`config.mk`:
```
export PLATFORM = asap7
export DESIGN_NAME = gcd_arbiter
export DESIGN_NICKNAME = d
export VERILOG_FILES = /design/src/rtl/gcd_arbiter.sv
export SDC_FILE = /design/constraint.sdc
export NUM_CORES = 1
export LEC_CHECK = 0
export BUFFER_PORTS_ARGS = -buffer_cell BUFx2_ASAP7_75t_R
export CORE_MARGIN = 1
export CORE_UTILIZATION = 49
export CORNER = TC
export CTS_BUF_LIST = BUFx4_ASAP7_75t_R BUFx8_ASAP7_75t_R
export CTS_CLUSTER_SIZE = 30
export DETAILED_ROUTE_END_ITERATION = 10
export GPL_ROUTABILITY_DRIVEN = 0
export GPL_TIMING_DRIVEN = 0
export PLACE_DENSITY = 0.9
export RECOVER_POWER = 50
export SLEW_MARGIN = 20
export SYNTH_ARGS = -nofsm -noshare
export SYNTH_HDL_FRONTEND = slang
export SYNTH_SLANG_ARGS = --single-unit
```
`constraint.sdc`:
```
# times in ps, capacitances in fF
create_clock -name clk -period 360 [get_ports clk]
set_input_delay 0 -clock clk [delete_from_list [all_inputs] [get_ports clk]]
set_output_delay 0 -clock clk [all_outputs]
set_load 1 [all_outputs]
```
`src/rtl/gcd_arbiter.sv`:
```
`timescale 1ns/1ps
// gcd_arbiter: round-robin scheduler sharing one go/done GCD core among N requesters.
// Optional build macro GCD_ARB_TIMEOUT_EN aborts a stuck WAIT after TIMEOUT cycles.
module gcd_arbiter #(
    parameter int unsigned N       = 4,
    parameter int unsigned W       = 4,
    parameter int unsigned TIMEOUT = 64
) (
    input  logic           clk,
    input  logic           clr,
    input  logic [N-1:0]   req,
    input  logic [N*W-1:0] req_x,
    input  logic [N*W-1:0] req_y,
    output logic [N-1:0]   gnt,
    output logic [N-1:0]   rsp_valid,
    output logic [W-1:0]   rsp_gcd,
    output logic           rsp_err,
    output logic           core_go,
    output logic [W-1:0]   core_x,
    output logic [W-1:0]   core_y,
    input  logic           core_done,
    input  logic [W-1:0]   core_gcd
);

    localparam int unsigned IW = $clog2(N);

    typedef enum logic [1:0] {
        S_IDLE  = 2'd0,
        S_ISSUE = 2'd1,
        S_WAIT  = 2'd2,
        S_RESP  = 2'd3
    } state_e;

    if (N < 2 || N > 8) begin : g_bad_n
        $error("gcd_arbiter: N must be in 2..8");
    end
    if (TIMEOUT < 1) begin : g_bad_timeout
        $error("gcd_arbiter: TIMEOUT must be at least 1");
    end

    state_e        state_q;
    logic [IW-1:0] rr_ptr_q;
    logic [IW-1:0] gnt_idx_q;
    logic [N-1:0]  gnt_q;
    logic [N-1:0]  rsp_valid_q;
    logic [W-1:0]  rsp_gcd_q;
    logic          rsp_err_q;
    logic          core_go_q;
    logic [W-1:0]  core_x_q;
    logic [W-1:0]  core_y_q;

    logic          win_found_c;
    logic [IW-1:0] win_idx_c;
    logic [N-1:0]  win_oh_c;
    logic [W-1:0]  win_x_c;
    logic [W-1:0]  win_y_c;
    logic [IW-1:0] rr_next_c;
    logic          timeout_hit_c;

    // First requester at or after rr_ptr, wrapping modulo N.
    always_comb begin : p_pick
        logic [IW-1:0] cand;
        win_found_c = 1'b0;
        win_idx_c   = '0;
        cand        = '0;
        for (int unsigned off = 0; off < N; off++) begin
            cand = IW'((32'(rr_ptr_q) + off) % N);
            if (!win_found_c && req[cand]) begin
                win_found_c = 1'b1;
                win_idx_c   = cand;
            end
        end
    end

    assign win_oh_c  = N'(1) << win_idx_c;
    assign win_x_c   = req_x[32'(win_idx_c) * W +: W];
    assign win_y_c   = req_y[32'(win_idx_c) * W +: W];
    assign rr_next_c = (gnt_idx_q == IW'(N - 1)) ? '0 : gnt_idx_q + IW'(1);

`ifdef GCD_ARB_TIMEOUT_EN
    localparam int unsigned CW = $clog2(TIMEOUT + 1);

    logic [CW-1:0] wait_cnt_q;

    // Counts WAIT cycles that end without core_done; cleared on every issue.
    always_ff @(posedge clk or negedge clr) begin
        if (!clr) begin
            wait_cnt_q <= '0;
        end else if (state_q == S_ISSUE) begin
            wait_cnt_q <= '0;
        end else if (state_q == S_WAIT && !core_done) begin
            wait_cnt_q <= wait_cnt_q + CW'(1);
        end
    end

    assign timeout_hit_c = (state_q == S_WAIT) && (wait_cnt_q + CW'(1) == CW'(TIMEOUT));
`else
    assign timeout_hit_c = 1'b0;
`endif

    // Transaction FSM; every output is a register updated alongside the state.
    always_ff @(posedge clk or negedge clr) begin
        if (!clr) begin
            state_q     <= S_IDLE;
            rr_ptr_q    <= '0;
            gnt_idx_q   <= '0;
            gnt_q       <= '0;
            rsp_valid_q <= '0;
            rsp_gcd_q   <= '0;
            rsp_err_q   <= 1'b0;
            core_go_q   <= 1'b0;
            core_x_q    <= '0;
            core_y_q    <= '0;
        end else begin
            core_go_q   <= 1'b0;
            rsp_valid_q <= '0;
            unique case (state_q)
                S_IDLE: begin
                    if (win_found_c) begin
                        gnt_q     <= win_oh_c;
                        gnt_idx_q <= win_idx_c;
                        core_x_q  <= win_x_c;
                        core_y_q  <= win_y_c;
                        // A zero operand would hang the subtractive core.
                        if (win_x_c == '0 || win_y_c == '0) begin
                            rsp_valid_q <= win_oh_c;
                            rsp_gcd_q   <= win_x_c | win_y_c;
                            rsp_err_q   <= 1'b0;
                            state_q     <= S_RESP;
                        end else begin
                            core_go_q <= 1'b1;
                            state_q   <= S_ISSUE;
                        end
                    end
                end
                S_ISSUE: begin
                    state_q <= S_WAIT;
                end
                S_WAIT: begin
                    if (core_done) begin
                        rsp_valid_q <= gnt_q;
                        rsp_gcd_q   <= core_gcd;
                        rsp_err_q   <= 1'b0;
                        state_q     <= S_RESP;
                    end else if (timeout_hit_c) begin
                        rsp_valid_q <= gnt_q;
                        rsp_gcd_q   <= '0;
                        rsp_err_q   <= 1'b1;
                        state_q     <= S_RESP;
                    end
                end
                S_RESP: begin
                    gnt_q     <= '0;
                    rsp_gcd_q <= '0;
                    rsp_err_q <= 1'b0;
                    rr_ptr_q  <= rr_next_c;
                    state_q   <= S_IDLE;
                end
                default: begin
                    state_q <= S_IDLE;
                end
            endcase
        end
    end

    assign gnt       = gnt_q;
    assign rsp_valid = rsp_valid_q;
    assign rsp_gcd   = rsp_gcd_q;
    assign rsp_err   = rsp_err_q;
    assign core_go   = core_go_q;
    assign core_x    = core_x_q;
    assign core_y    = core_y_q;

endmodule

```
After elaboration in Yosys (flattened, before gate mapping). Cells that the tools add are included.

Equal/unequal tests: 7. Mux-type cells: 38. Divide/modulo/power cells: 0. Add/subtract/negate cells: 4. Multipliers: 0. Shift-type cells: 3. Order comparisons: 4. Reductions and logical operators: 16. Bitwise logic cells: 1.

Operators with widths (number): $shiftx A16 B5 Y4 (2); $mux W4 (7); $mux W2 (8); $pmux W4 S2 (2); $mux W1 (14); $lt A2 B3 Y1 const B (4); $pmux W4 S3 (1); $bmux W1 S2 (4); $logic_not A4 Y1 (2); $pmux W2 S4 (1); $eq A2 B2 Y1 const B (3); $ne A2 B2 Y1 const B (3); $reduce_and A2 Y1 (3); $add A2 B1 Y2 const B (2); $add A2 B2 Y2 const B (2); $or A4 B4 Y4 (1); $reduce_and A4 Y1 (1); $shl A1 B2 Y4 const A (1); $logic_and A1 B1 Y1 (3); $logic_not A1 Y1 (3); $pmux W1 S3 (1); $reduce_bool A3 Y1 (1); $eq A2 B1 Y1 const B (1); $logic_not A2 Y1 (1); 2 further kinds (2).

Memories: 0. Input port bits: 43. Memory bits (writable): 0. Register bits after elaboration: 28. Bits in read-only memories: 0. Bits in latches: 0.

Depth between registers and ports, before layout. Gate-level depths: netlist (run 1).

Word-level depth: 18. Mapped depth: 10. Mapped depth without buffers: 8.

Worst setup path before layout (run 1). No wires, ideal clock.

Path type: register -> register. Start point: register rr_ptr_q[1]. End point: register rsp_gcd_q[0], in the netlist rsp_gcd[0]. Path slack: -11.5 ps. Cell stages (with the launch flop): 10. Arrival: 352.6 ps. Path buffers: 1. Data required time: 341.2 ps. Library setup time: 18.8 ps. Clock period less this slack: 371.5 ps. Cell sequence: DFFASRHQNx1 AND2x2 AO21x1 AO221x1 BUFx6f OR3x1 AND4x1 AO33x2 AOI22x1 OA22x2.

Longest elaborated chain between the ends: 17. Elaborated cells on any way between the ends: 37. Classes of those cells: add/sub: 3; eq/ne: 2; shift: 2; mux: 19; bitwise: 1; reduce/logical: 10.

Ends and longest elaborated chain: from (decl) (line 42) `logic [IW-1:0] rr_ptr_q;`; from (signal assigned) (line 156) `rr_ptr_q <= rr_next_c;`; parallel branches: the longest is 17 deep, another holds $add A2 B1 Y2; to (signal assigned) (line 127) `rsp_gcd_q <= win_x_c | win_y_c;`; to (signal assigned) (line 142) `rsp_gcd_q <= core_gcd;`; to (decl) (line 46) `logic [W-1:0] rsp_gcd_q;`.

Parallel ways; which one is timed is not known. The select of a mux whose other input is x is not followed. A chain may end at the register's enable or synchronous reset.

Worst setup path in the final report (run 1). Same ends and word-level chain as after synthesis.

==> impl_metrics.json, run 1 <==
{
  "status": "finished with violations",
  "failed_checks": "negative hold slack, negative setup slack",
  "ys_types": 31,
  "cpPeakStageDelay_ps": 78,
  "clock_latency_ps": 54,
  "numCtsBuffers": 3,
  "portBuffers": 63,
  "fmax_mhz": 2670,
  "vias": 2330,
  "powerDensity_nw_per_um2": 16200,
  "final_antenna_net_count": 0,
  "critPathKind": "flop to flop",
  "grt_pass1_wl_mm": 1.02,
  "crit_top_cell": "BUFx3",
  "relSlewSlack_pct": 61.8,
  "vdd_drop_max_v": 0.00472,
  "drt-total-wl_um": 615,
  "share_comb_of_total_power_pct": 65.9,
  "cap_violations": 0,
  "avgRoutedWirePerCell_um": 1.62,
  "min_path_cells": 4,
  "cts-htree-levels": 1,
  "path_max_fanout": 6,
  "critPathArrivalTime_ps": 415,
  "ys_ff_latch": 27,
  "start_util_pct": 50.4,
  "antennaDiodeCount": 0,
  "intPower_uw": 370,
  "drive_gt1_share_pct": 47.7,
  "die-area_um2": 88.8,
  "dp_hpwl_um": 474,
  "clkPwrFrac_pct": 7.6,
  "yosys.area.top_type": "DFFASRHQNx1",
  "hold_start": "core_gcd[2]",
  "tritoncts": "built",
  "drt_first_pass_iters": 3,
  "reg2reg_depth": 11,
  "worstSetupEndpointType": "flop",
  "final_cell_mix": "BUFx2 (76), INVx1 (42), DFFASRHQNx1 (27), TIEHIx1 (27)",
  "ys_seq_area_share_pct": 37.9,
  "ys_warn_count": 1,
  "die_w_um": 9.42,
  "ios": 65,
  "cts-root-buf": "BUFx4",
  "die_h_um": 9.42,
  "worstPathCellList": "BUFx3, INVx2, AO21x1, AOI221x1, BUFx3, BUFx6f, AO211x2, AOI22x1, AO33x2, AND2x2, OA22x2",
  "grtUsageTotal_pct": 8.88,
  "drcViolationCount": 0,
  "crit_required_ps": 401,
  "synth_area_leaders": "DFFASRHQNx1 (38%), INVx1 (7.0%), AO211x2 (6.9%), AO21x1 (5.2%), OR3x1 (5.2%)",
  "synth_area_um2": 27.0,
  "avgSynthCellArea_um2": 0.130,
  "slew_violations": 0,
  "grt_overflow": 0,
  "setup_slack_ps": -13.9,
  "dpl-instance-area_um2": 34.3,
  "fin_crit_sh_pct": 104,
  "nFillCells": 272,
  "worst_pin_slew_ps": 122,
  "cts_buffer_depth": 2,
  "clkTransAtPathRegs_ps": 27,
  "p_switching_uw": 232,
  "finalCriticalPeriod_ps": 374,
  "final_nets": 369,
  "synth_top_area_share_pct": 37.9,
  "cts.sinks": 27,
  "final_cells": 379,
  "setup_viol": 8,
  "via_per_inst": 6.15,
  "seqPwrFrac_pct": 26.5,
  "placed_cells": 351,
  "regToRegSetupSlack_ps": -14,
  "p_leak_uw": 0.0260,
  "hold_ws_ps": -0.210,
  "rsz0062_at_grt": "yes",
  "hold_violations": 1,
  "grt_pass1_vias": 2236,
  "rr_startpoint": "rr_ptr_q[1]",
  "worstHoldPathType": "primary input to flop",
  "startpoint": "rr_ptr_q[1]",
  "netSwitchingFraction_pct": 38.5,
  "core_um2": 53.5,
  "netlist_instances": 208,
  "rows": 27,
  "grt_max_degree": 28,
  "crit_slowest_cell": "DFFASRHQNx1",
  "final_common_cell": "BUFx2",
  "final_area_um2": 37.1,
  "worst_setup_path_start_kind": "flop",
  "clock-skew-final_ps": 2.73,
  "drt_iter0_markers": 78,
  "syn_to_final_growth_pct": 37.3
}
-- power by group through the flow --
stage          Combinational [uW]  Sequential [uW]  Clock [uW]
6_report                      396              159        45.9
5_1_grt                       414              161        48.5
4_1_cts                       392              160        45.7
3_5_place_dp                  344              164           0
3_3_place_gp                  339              163           0
2_1_floorplan                 276              161           0
-- cell usage after synthesis, drive strengths merged --
| master | instances |
|---|---|
| AO221 | 1 |
| AOI21 | 4 |
| TIELO | 1 |
| AO21 | 16 |
| OA211 | 9 |
| NAND2 | 12 |
| AOI221 | 1 |
| AO211 | 8 |
| TIEHI | 1 |
| BUF | 12 |
| OR2 | 2 |
| OAI21 | 1 |
| OR4 | 1 |
| INV | 44 |
| NOR2 | 2 |
| AO32 | 6 |
| DFFASRHQN | 27 |
| AOI22 | 3 |
| AND2 | 14 |
| OA22 | 4 |
| XOR2 | 1 |
| AO22 | 2 |
| OA21 | 4 |
| AND3 | 10 |
| OR3 | 16 |
| AO33 | 2 |
| AND4 | 4 |
-- metrics by stage --
stage	power (uW)	setup TNS, ps	utilization [%]	setup slack, ps
after floorplan	437	-37.2	-	-6.80
after global placement	502	-263	64.1	-33.9
after detailed placement	508	-310	64.1	-39.0
after CTS	597	-66.3	69.1	-10.5
after global routing	623	-201	69.3	-27.4
final	601	-97.7	69.3	-13.9
-- flip-flops by register name, summed over array words and instances (netlist names) --
signal	cells
core_go	1
rsp_gcd	4
rr_ptr_q	2
gnt	4
core_x	4
core_y	4
rsp_valid	4
gnt_idx_q	2
state_q	2
-- area by class of cell --
cell class	instances	area [um2]	area share, %
sequential	27	10.2	27.6
tap	54	1.57	4.25
clock buffer	4	0.408	1.10
multi-input combinational	123	13.7	36.9
buffer	12	1.22	3.30
timing repair buffer	87	6.77	18.2
inverter	44	1.95	5.27
tie	28	1.22	3.30
-- worst paths after layout --
kind | endpoint
max in group asynchronous | rsp_gcd[1]
min in group asynchronous | gnt[3]
setup reg to reg | rsp_gcd[0]
hold reg to reg | core_x[1]
hold / removal | rsp_gcd[2]
setup / recovery | rsp_gcd[0]
-- worst max-delay path, delay by kind of cell (launching register included) --
kind                   cells  cell delay, ps
AOI/OAI and AO/OA          6             159
buffers and inverters      4              91
DFF                        1              78
and+or+nand+nor            1              29
-- cell families after synthesis --
logic type | count (synthesis) | synth area share (%)
other cells | 2 | 0.324
flops | 27 | 37.9
simple gates | 61 | 20.2
xor+xnor | 1 | 0.594
compound gates | 61 | 29.4
buf+inv | 56 | 11.6
-- metal layers --
layer	wire length, um	GRT usage, %	up-vias
M1	-	-	916
M2	198	18.4	1206
M3	315	19.2	174
M4	80	3.12	34
M5	20	2.09	0
M6	0	0	0
M7	0	0	-
-- timing repair --
action / in CTS / in global routing
gates resized for setup: 7 / 0
endpoints found under the setup margin: 10 / 9
pin swaps: 15 / 1
hold endpoints to repair: 35 / 0
hold buffers: 7 / 0
setup buffers: 16 / 1
(Power assumes the default switching activity.)
==> inputs of run 2 (changes only) <==
--- a/config.mk
+++ b/config.mk
@@ -14,8 +14,9 @@
 export DETAILED_ROUTE_END_ITERATION = 10
 export GPL_ROUTABILITY_DRIVEN = 0
 export GPL_TIMING_DRIVEN = 0
-export PLACE_DENSITY = 0.9
-export RECOVER_POWER = 50
+export PLACE_DENSITY = 0.8
+export RECOVER_POWER = 25
+export REMOVE_ABC_BUFFERS = 1
 export SLEW_MARGIN = 20
 export SYNTH_ARGS = -nofsm -noshare
 export SYNTH_HDL_FRONTEND = slang
==> impl_metrics.json, run 2 (synthesized netlist as in run 1, its figures left out) <==
{
  "status": "finished with violations",
  "failed_checks": "negative hold slack, negative setup slack",
  "powerDensity_nw_per_um2": 16100,
  "final_cell_mix": "BUFx2 (70), INVx1 (43), DFFASRHQNx1 (27), TIEHIx1 (27), OR3x1 (16)",
  "ios": 65,
  "vias": 2327,
  "finalCriticalPeriod_ps": 376,
  "cts-root-buf": "BUFx4",
  "path_max_fanout": 6,
  "fmax_mhz": 2660,
  "numCtsBuffers": 3,
  "worstSetupEndpointType": "flop",
  "hold_ws_ps": -0.225,
  "portBuffers": 63,
  "grt_max_degree": 28,
  "worstHoldPathType": "primary input to flop",
  "rows": 27,
  "antennaDiodeCount": 0,
  "dpl-instance-area_um2": 33.1,
  "tns_ps": -94.3,
  "dp_hpwl_um": 416,
  "cts-htree-levels": 1,
  "die_h_um": 9.42,
  "grt_overflow": 0,
  "drive_gt1_share_pct": 46.4,
  "grtUsageTotal_pct": 8.92,
  "setup_viol": 8,
  "clock-skew-final_ps": 3.67,
  "clock_latency_ps": 55,
  "critPathKind": "flop to flop",
  "fin_crit_sh_pct": 104,
  "hold_violations": 3,
  "setup_slack_ps": -16.1,
  "tritoncts": "built",
  "drcViolationCount": 0,
  "final_area_um2": 36.6,
  "die_w_um": 9.42,
  "rsz0062_at_grt": "yes",
  "final_common_cell": "BUFx2",
  "clkTransAtPathRegs_ps": 29,
  "cts_buffer_depth": 2,
  "crit_required_ps": 399,
  "drt_iter0_markers": 70,
  "cts.sinks": 27,
  "critPathArrivalTime_ps": 415,
  "nFillCells": 307,
  "worst_setup_path_start_kind": "flop",
  "syn_to_final_growth_pct": 35.7,
  "relSlewSlack_pct": 64.4,
  "slew_violations": 0,
  "p_leak_uw": 0.0254,
  "vdd_drop_max_v": 0.00396,
  "grt_pass1_wl_mm": 1.01,
  "core_um2": 53.5,
  "via_per_inst": 6.24,
  "start_util_pct": 50.4,
  "avgRoutedWirePerCell_um": 1.66,
  "die-area_um2": 88.8,
  "cap_violations": 0,
  "final_nets": 363,
  "worst_pin_slew_ps": 114,
  "drt-total-wl_um": 620,
  "drt_first_pass_iters": 4,
  "grt_pass1_vias": 2213,
  "final_antenna_net_count": 0
}
run 2: changes by cell type in the layout (fill, tap and decap cells not counted), sizes merged:
cell   before  now
BUF       103   94
AO221       1    2
INV        44   45
OA21        4    5
run 2: final cells by class:
cell class                      count  area (um2)  share of cell area [%]
Multi-Input combinational cell    125        14.0                    38.2
Sequential cell                    27        10.2                    27.9
Timing Repair Buffer               91        7.26                    19.8
Inverter                           44        1.94                    5.29
Tap cell                           54        1.57                    4.30
Tie cell                           28        1.22                    3.34
Clock buffer                        3       0.306                   0.836
Clock inverter                      1      0.0875                   0.239
run 2: final timing paths:
path,from,end,slack (ps),cells after the start
max,rr_ptr_q[1],rsp_gcd[0],-16,9
min,req_x[1],core_x[1],-0.2,4
max reg2reg,rr_ptr_q[1],rsp_gcd[0],-16,9
min reg2reg,core_x[0],core_x[0],69,2
max in group asynchronous,clr,core_y[0],327,4
min in group asynchronous,clr,rsp_valid[3],5,4
run 2: through the flow:
| stage | setup slack, ps | hold WS, ps | utilization, % | instances | total power (uW) |
|---|---|---|---|---|---|
| after floorplan | -19.3 | -21.2 | - | 222 | 416 |
| after global placement | -54.2 | 23.0 | 61.9 | 339 | 481 |
| after detailed placement | -57.5 | 23.0 | 61.9 | 339 | 485 |
| after CTS | -12.8 | 0.0892 | 68.3 | 372 | 587 |
| after global routing | -24.0 | 0.706 | 68.4 | 373 | 612 |
| final | -16.1 | -0.225 | 68.4 | 373 | 591 |
run 2: routing by layer:
layer  share of wire, %  up-vias  wire [um]  track usage [%]
M2                   34     1201        211             19.7
M4                   12       37         75             1.96
M7                    0        -          0                0
M3                   49      177        305             18.7
M5                  4.4        2         27             2.73
M1                    -      910          -                -
M6                    0        0          0                0
run 2: report_power, final:
| group | internal, uW | total, uW | leakage [uW] | switching [uW] |
|---|---|---|---|---|
| Clock | 16.6 | 44.1 | 0.000460 | 27.5 |
| Combinational | 202 | 380 | 0.0204 | 178 |
| Sequential | 139 | 167 | 0.00458 | 28.0 |
run 2: critical path: stages, from the launching register on:
cell and delay [ps]:
DFFASRHQNx1 76, BUFx3 30, OA211x2 38, OAI21x1 29, BUFx3 30, AO211x2 32
AOI22x1 11, AO33x2 54, AOI22x1 28, OA22x2 28
run 2: timing repair:
action | CTS | global route
cloned | 4 | 0
endpoints found under the setup margin | 10 | 8
setup buffers | 19 | 1
hold buffers | 7 | 0
pin swaps | 18 | 4
gates resized for setup | 12 | 0
hold endpoints to repair | 35 | 0
